**src/rtl/updown_cmd_ctrl.sv**
```systemverilog
// Button command controller: 2-flop sync, debounce and single-button arbiter per key.
// Define AUTO_REPEAT_EN to build the hold-to-repeat timer and REPEAT states.
module updown_cmd_ctrl #(
  parameter int DEBOUNCE_CYCLES = 500_000,
  parameter int REPEAT_DELAY    = 25_000_000,
  parameter int REPEAT_PERIOD   = 5_000_000
) (
  input  logic clk,
  input  logic reset,
  input  logic key_inc_n,
  input  logic key_dec_n,
  output logic inc,
  output logic dec,
  output logic locked
);

  localparam int DB_W = (DEBOUNCE_CYCLES > 1) ? $clog2(DEBOUNCE_CYCLES) : 1;
  localparam logic [DB_W-1:0] DB_LAST = DB_W'(DEBOUNCE_CYCLES - 1);

  logic            inc_sync_p0, inc_sync_p1;
  logic            dec_sync_p0, dec_sync_p1;
  logic            inc_db_p2, dec_db_p2;
  logic [DB_W-1:0] inc_db_cnt, dec_db_cnt;
  logic            p_inc, p_dec;

  // Stage p0/p1: two-flop synchronisers, idle level is released (high)
  always_ff @(posedge clk) begin
    if (reset) begin
      inc_sync_p0 <= 1'b1;
      inc_sync_p1 <= 1'b1;
      dec_sync_p0 <= 1'b1;
      dec_sync_p1 <= 1'b1;
    end else begin
      inc_sync_p0 <= key_inc_n;
      inc_sync_p1 <= inc_sync_p0;
      dec_sync_p0 <= key_dec_n;
      dec_sync_p1 <= dec_sync_p0;
    end
  end

  // Stage p2: debounced levels follow the synced level only after it stays different long enough
  always_ff @(posedge clk) begin
    if (reset) begin
      inc_db_p2  <= 1'b1;
      inc_db_cnt <= '0;
    end else if (inc_sync_p1 == inc_db_p2) begin
      inc_db_cnt <= '0;
    end else if (inc_db_cnt == DB_LAST) begin
      inc_db_p2  <= inc_sync_p1;
      inc_db_cnt <= '0;
    end else begin
      inc_db_cnt <= inc_db_cnt + 1'b1;
    end
  end

  always_ff @(posedge clk) begin
    if (reset) begin
      dec_db_p2  <= 1'b1;
      dec_db_cnt <= '0;
    end else if (dec_sync_p1 == dec_db_p2) begin
      dec_db_cnt <= '0;
    end else if (dec_db_cnt == DB_LAST) begin
      dec_db_p2  <= dec_sync_p1;
      dec_db_cnt <= '0;
    end else begin
      dec_db_cnt <= dec_db_cnt + 1'b1;
    end
  end

  assign p_inc = ~inc_db_p2;
  assign p_dec = ~dec_db_p2;

`ifdef AUTO_REPEAT_EN
  localparam int RPT_MAX = (REPEAT_DELAY > REPEAT_PERIOD) ? REPEAT_DELAY : REPEAT_PERIOD;
  localparam int TMR_W   = (RPT_MAX > 1) ? $clog2(RPT_MAX) : 1;
  localparam logic [TMR_W-1:0] DLY_LAST = TMR_W'(REPEAT_DELAY - 1);
  localparam logic [TMR_W-1:0] PER_LAST = TMR_W'(REPEAT_PERIOD - 1);

  typedef enum logic [2:0] {IDLE, HOLD_INC, HOLD_DEC, REPEAT_INC, REPEAT_DEC, LOCK} state_t;
  logic [TMR_W-1:0] timer;
`else
  typedef enum logic [1:0] {IDLE, HOLD_INC, HOLD_DEC, LOCK} state_t;
  logic unused_repeat_cfg;
  assign unused_repeat_cfg = ^{REPEAT_DELAY, REPEAT_PERIOD};
`endif

  state_t state;

  // Stage p3: arbiter; first key owns the strobes, a second key only forces LOCK
  always_ff @(posedge clk) begin
    if (reset) begin
      state  <= IDLE;
      inc    <= 1'b0;
      dec    <= 1'b0;
      locked <= 1'b0;
`ifdef AUTO_REPEAT_EN
      timer  <= '0;
`endif
    end else begin
      inc <= 1'b0;
      dec <= 1'b0;
      case (state)
        IDLE: begin
          if (p_inc && p_dec) begin
            state  <= LOCK;
            locked <= 1'b1;
          end else if (p_inc) begin
            state <= HOLD_INC;
            inc   <= 1'b1;
          end else if (p_dec) begin
            state <= HOLD_DEC;
            dec   <= 1'b1;
          end
        end
        HOLD_INC: begin
          if (p_dec) begin
            state  <= LOCK;
            locked <= 1'b1;
`ifdef AUTO_REPEAT_EN
            timer  <= '0;
`endif
          end else if (!p_inc) begin
            state <= IDLE;
`ifdef AUTO_REPEAT_EN
            timer <= '0;
          end else if (timer == DLY_LAST) begin
            state <= REPEAT_INC;
            inc   <= 1'b1;
            timer <= '0;
          end else begin
            timer <= timer + 1'b1;
`endif
          end
        end
        HOLD_DEC: begin
          if (p_inc) begin
            state  <= LOCK;
            locked <= 1'b1;
`ifdef AUTO_REPEAT_EN
            timer  <= '0;
`endif
          end else if (!p_dec) begin
            state <= IDLE;
`ifdef AUTO_REPEAT_EN
            timer <= '0;
          end else if (timer == DLY_LAST) begin
            state <= REPEAT_DEC;
            dec   <= 1'b1;
            timer <= '0;
          end else begin
            timer <= timer + 1'b1;
`endif
          end
        end
`ifdef AUTO_REPEAT_EN
        REPEAT_INC: begin
          if (p_dec) begin
            state  <= LOCK;
            locked <= 1'b1;
            timer  <= '0;
          end else if (!p_inc) begin
            state <= IDLE;
            timer <= '0;
          end else if (timer == PER_LAST) begin
            inc   <= 1'b1;
            timer <= '0;
          end else begin
            timer <= timer + 1'b1;
          end
        end
        REPEAT_DEC: begin
          if (p_inc) begin
            state  <= LOCK;
            locked <= 1'b1;
            timer  <= '0;
          end else if (!p_dec) begin
            state <= IDLE;
            timer <= '0;
          end else if (timer == PER_LAST) begin
            dec   <= 1'b1;
            timer <= '0;
          end else begin
            timer <= timer + 1'b1;
          end
        end
`endif
        LOCK: begin
          if (!p_inc && !p_dec) begin
            state  <= IDLE;
            locked <= 1'b0;
          end
        end
        default: begin
          state  <= IDLE;
          locked <= 1'b0;
        end
      endcase
    end
  end

endmodule

```
**config.mk**
```make
export PLATFORM = ihp-sg13g2
export DESIGN_NAME = updown_cmd_ctrl
export DESIGN_NICKNAME = d
export VERILOG_FILES = /design/src/rtl/updown_cmd_ctrl.sv
export SDC_FILE = /design/constraint.sdc
export NUM_CORES = 1
export LEC_CHECK = 0
export ABC_AREA = 0
export BUFFER_PORTS_ARGS = -buffer_cell sg13g2_buf_4
export CAP_MARGIN = 20
export CELL_PAD_IN_SITES_DETAIL_PLACEMENT = 0
export CELL_PAD_IN_SITES_GLOBAL_PLACEMENT = 2
export CORE_ASPECT_RATIO = 1.4
export CORE_MARGIN = 25
export CORE_UTILIZATION = 47
export CTS_BUF_LIST = sg13g2_buf_4 sg13g2_buf_8
export DETAILED_ROUTE_END_ITERATION = 8
export GPL_TIMING_DRIVEN = 1
export PLACE_DENSITY = 0.86
export SYNTH_ARGS = -nofsm -noshare
export SYNTH_HDL_FRONTEND = slang
export SYNTH_SLANG_ARGS = --single-unit
```
**constraint.sdc**
```tcl
create_clock -name clk -period 2 [get_ports clk]
set_input_delay 0.6 -clock clk [delete_from_list [all_inputs] [get_ports clk]]
set_output_delay 0.6 -clock clk [all_outputs]
set_load 0.05 [all_outputs]
```
==> results.md <==
* Status: finished, final reports clean
* Worst setup margin at ~580 ps
* Worst Path Max Fanout at 8
* Tcrit/Tclk final at a little over two thirds
* Setup TNS at 0 ps
* Final instance area at around 4700 um^2
* Metal4 WL at approximately 11 um
* Initial antenna violation count at 0
* Power Density at 365.0 nW/um^2
* Final Hold Vio Count at 0
* Final setup fails at 0
* Die height at approximately 160 um
* Core Rows at 29
* Pins Over Slew Limit at 0
* Final GP Congestion at about 0.44
* Layout area overhead at 13.61%
* Vias in the first global route at about 1600
* Share of the synthesized area in the top cell type at 57.55%
* Total GRT Usage at 3.739%
* Clock Path Buffers at 2
* Critical Path Source Type: flip-flop
* Clock Latency Late Sink at between 200 and 250 ps
* Seq/Total Area, Yosys at a little under three fifths
* Routed length per instance at about 17 um
* Pleak at roughly 250 nW
* Initial Utilization at 48.34%
* Max-cap violations at 0
* CTS H-tree depth at 3
* N_diodes at 0
* CTS hold repair buffers at 0
* CTS tree: built
* Largest net degree at the start of global routing at 9
* Worst hold-check path type: reg2reg
* Drt first-iter violations at 82
* Core area at between 8000 and 9000 um^2
* CTS Sinks at about 50
* Max-fanout violation count at 0
* Syn Area/Cell at ~19 um^2
* Post-Route WL at approximately 5000 um
* Total Power at roughly 1.7 mW
* DP Cell Count at around 280
* Fmax at approximately 700 MHz
* Final design utilization at between 50% and 60%
* DRT antenna net count at 0
* Register bit total from synthesis at 49
* Tap Count at 0
* Post-CTS Setup Inserts at 0
* Wire length on Metal2 at ~3200 um
* Count of different cell masters after synthesis at 25
* Setup Skew at 5.021 ps
* Fraction of final layout cells sized beyond drive strength 1 at under 10%
* VDD IR max at about 1.8 mV
* Type of the worst setup path: reg2reg
* Crit path DAT at roughly 1500 ps
* Critical path required time at 2110 ps
* Top post-synthesis cells by area: dfrbpq_1, nor2_1, xnor2_1
* PostCTS Resize Cnt at 0
* Mapped Area at 4171 um^2
* Drt first pass iters at 4
* Area post-placement at ~4600 um^2
* CTS root buffer: buf_4
* Worst slew pin tran at 356.7 ps
* Hpwl dp at between 3000 and 4000 um
* Synth warn at 1
* Dominant cell type by area after synthesis: dfrbpq_1
* DRC viols at 0
* Vias post-DR at roughly 1500
* Grt ovf at 0
* IO Count at 7
* First-pass GRT wire length at ~8900 um
* Routed vias/inst at ~5.1
* Die width at around 130 um
* Final min period at between 1000 and 1500 ps
* Buffers on Ports at 6
* Worst hold slack at 287.5 ps
* Die area at roughly 21000 um^2
* Layout Cells excl Fill at between 200 and 300
* RSZ-0062 raised after global routing: no
* Crit. End Element: flip-flop
* Filler Cells Inserted at 502
* Metal3 Routed Length at 1871 um
* Reg-to-reg setup timing slack at around 600 ps
* Num CTS Buffers at 9
* Worst slew margin at a little under nine tenths
* Pre-CTS setup slack at ~540 ps
* Number of nets in the layout at 290
* Mapped Cells at 221
* CTS clk-pin slew, worst paths at 50 ps
## placed cells by master (no fill, tap or decap)
cell type and count:
buf_4 15, xnor2_1 20, mux2_1 2, nor3_1 4, nor2_1 40, a21oi_1 4, and3_1 1, nand3_1 10
nand4_1 8, nor3_2 1, nor4_1 9, or2_1 7, buf_1 6, inv_1 13, nor2b_1 2, dfrbpq_1 49
nand2b_1 10, and4_1 6, tiehi 49, nand3b_1 1, nor2_2 1, and2_1 2, nand2_1 13, xor2_1 18
## state kept, by name, indices dropped and copies added (netlist names)
signal,flops
inc,1
dec_sync_p1,1
dec_db_cnt,19
dec_db_p2,1
inc_db_cnt,19
dec,1
dec_sync_p0,1
state,2
inc_sync_p1,1
inc_sync_p0,1
inc_db_p2,1
locked,1
## path summary, 6_finish.rpt
| kind | start | to | cells past startpoint |
|---|---|---|---|
| max | dec_db_cnt[1] | dec_db_cnt[2] | 6 |
| min | inc_sync_p0 | inc_sync_p1 | 1 |
| max reg2reg | dec_db_cnt[1] | dec_db_cnt[2] | 6 |
| min reg2reg | inc_sync_p0 | inc_sync_p1 | 1 |
## synthesized netlist by cell type (all sizes together)
master / n
a21oi: 4
and2: 2
and3: 1
and4: 6
buf: 6
dfrbpq: 49
inv: 6
mux2: 2
nand2: 13
nand2b: 10
nand3: 10
nand3b: 1
nand4: 8
nor2: 41
nor2b: 2
nor3: 5
nor4: 9
or2: 7
tiehi: 1
xnor2: 20
xor2: 18
## critical path, cell delays in order (launching register included)
cell	delay [ps]
dfrbpq_1	230
nand4_1	310
nor2_2	180
nand3_1	170
nand3b_1	150
buf_1	200
nor2_1	70
## layer usage
metal	share of wire, %	up-vias	global-route usage (%)
Metal1	-	862	-
Metal2	63	630	10.99
Metal3	37	6	4.779
Metal4	0.22	0	0
Metal5	0	-	0
## report_power, final
| part | internal, mW | switching, mW | total (mW) |
|---|---|---|---|
| clock | 0.176 | 0.216 | 0.393 |
| sequential | 1.31 | 0.00182 | 1.31 |
| combinational | 0.00664 | 0.0166 | 0.0233 |
| total | 1.49 | 0.235 | 1.73 |
## cell families after synthesis
logic type / count (synthesis) / synth area share (%)
and+or+nand+nor: 115 / 24.62
DFF: 49 / 57.55
xor gates and xnor gates: 38 / 13.22
buffers and inverters: 12 / 2.697
AOI/OAI and AO/OA: 4 / 0.8699
muxes: 2 / 0.8699
other: 1 / 0.1740
## layout make-up
type / count / area [um^2] / area share (%)
clock buffers: 9 / 130.6 / 2.757
multi-input cells: 159 / 1651 / 34.84
flip-flops and latches: 49 / 2400 / 50.65
clock inverters: 7 / 38.10 / 0.8040
tie cells: 49 / 355.6 / 7.504
repair buffers: 12 / 130.6 / 2.757
inverters: 6 / 32.66 / 0.6891
Note: power is estimated with default switching activity, not from simulation.
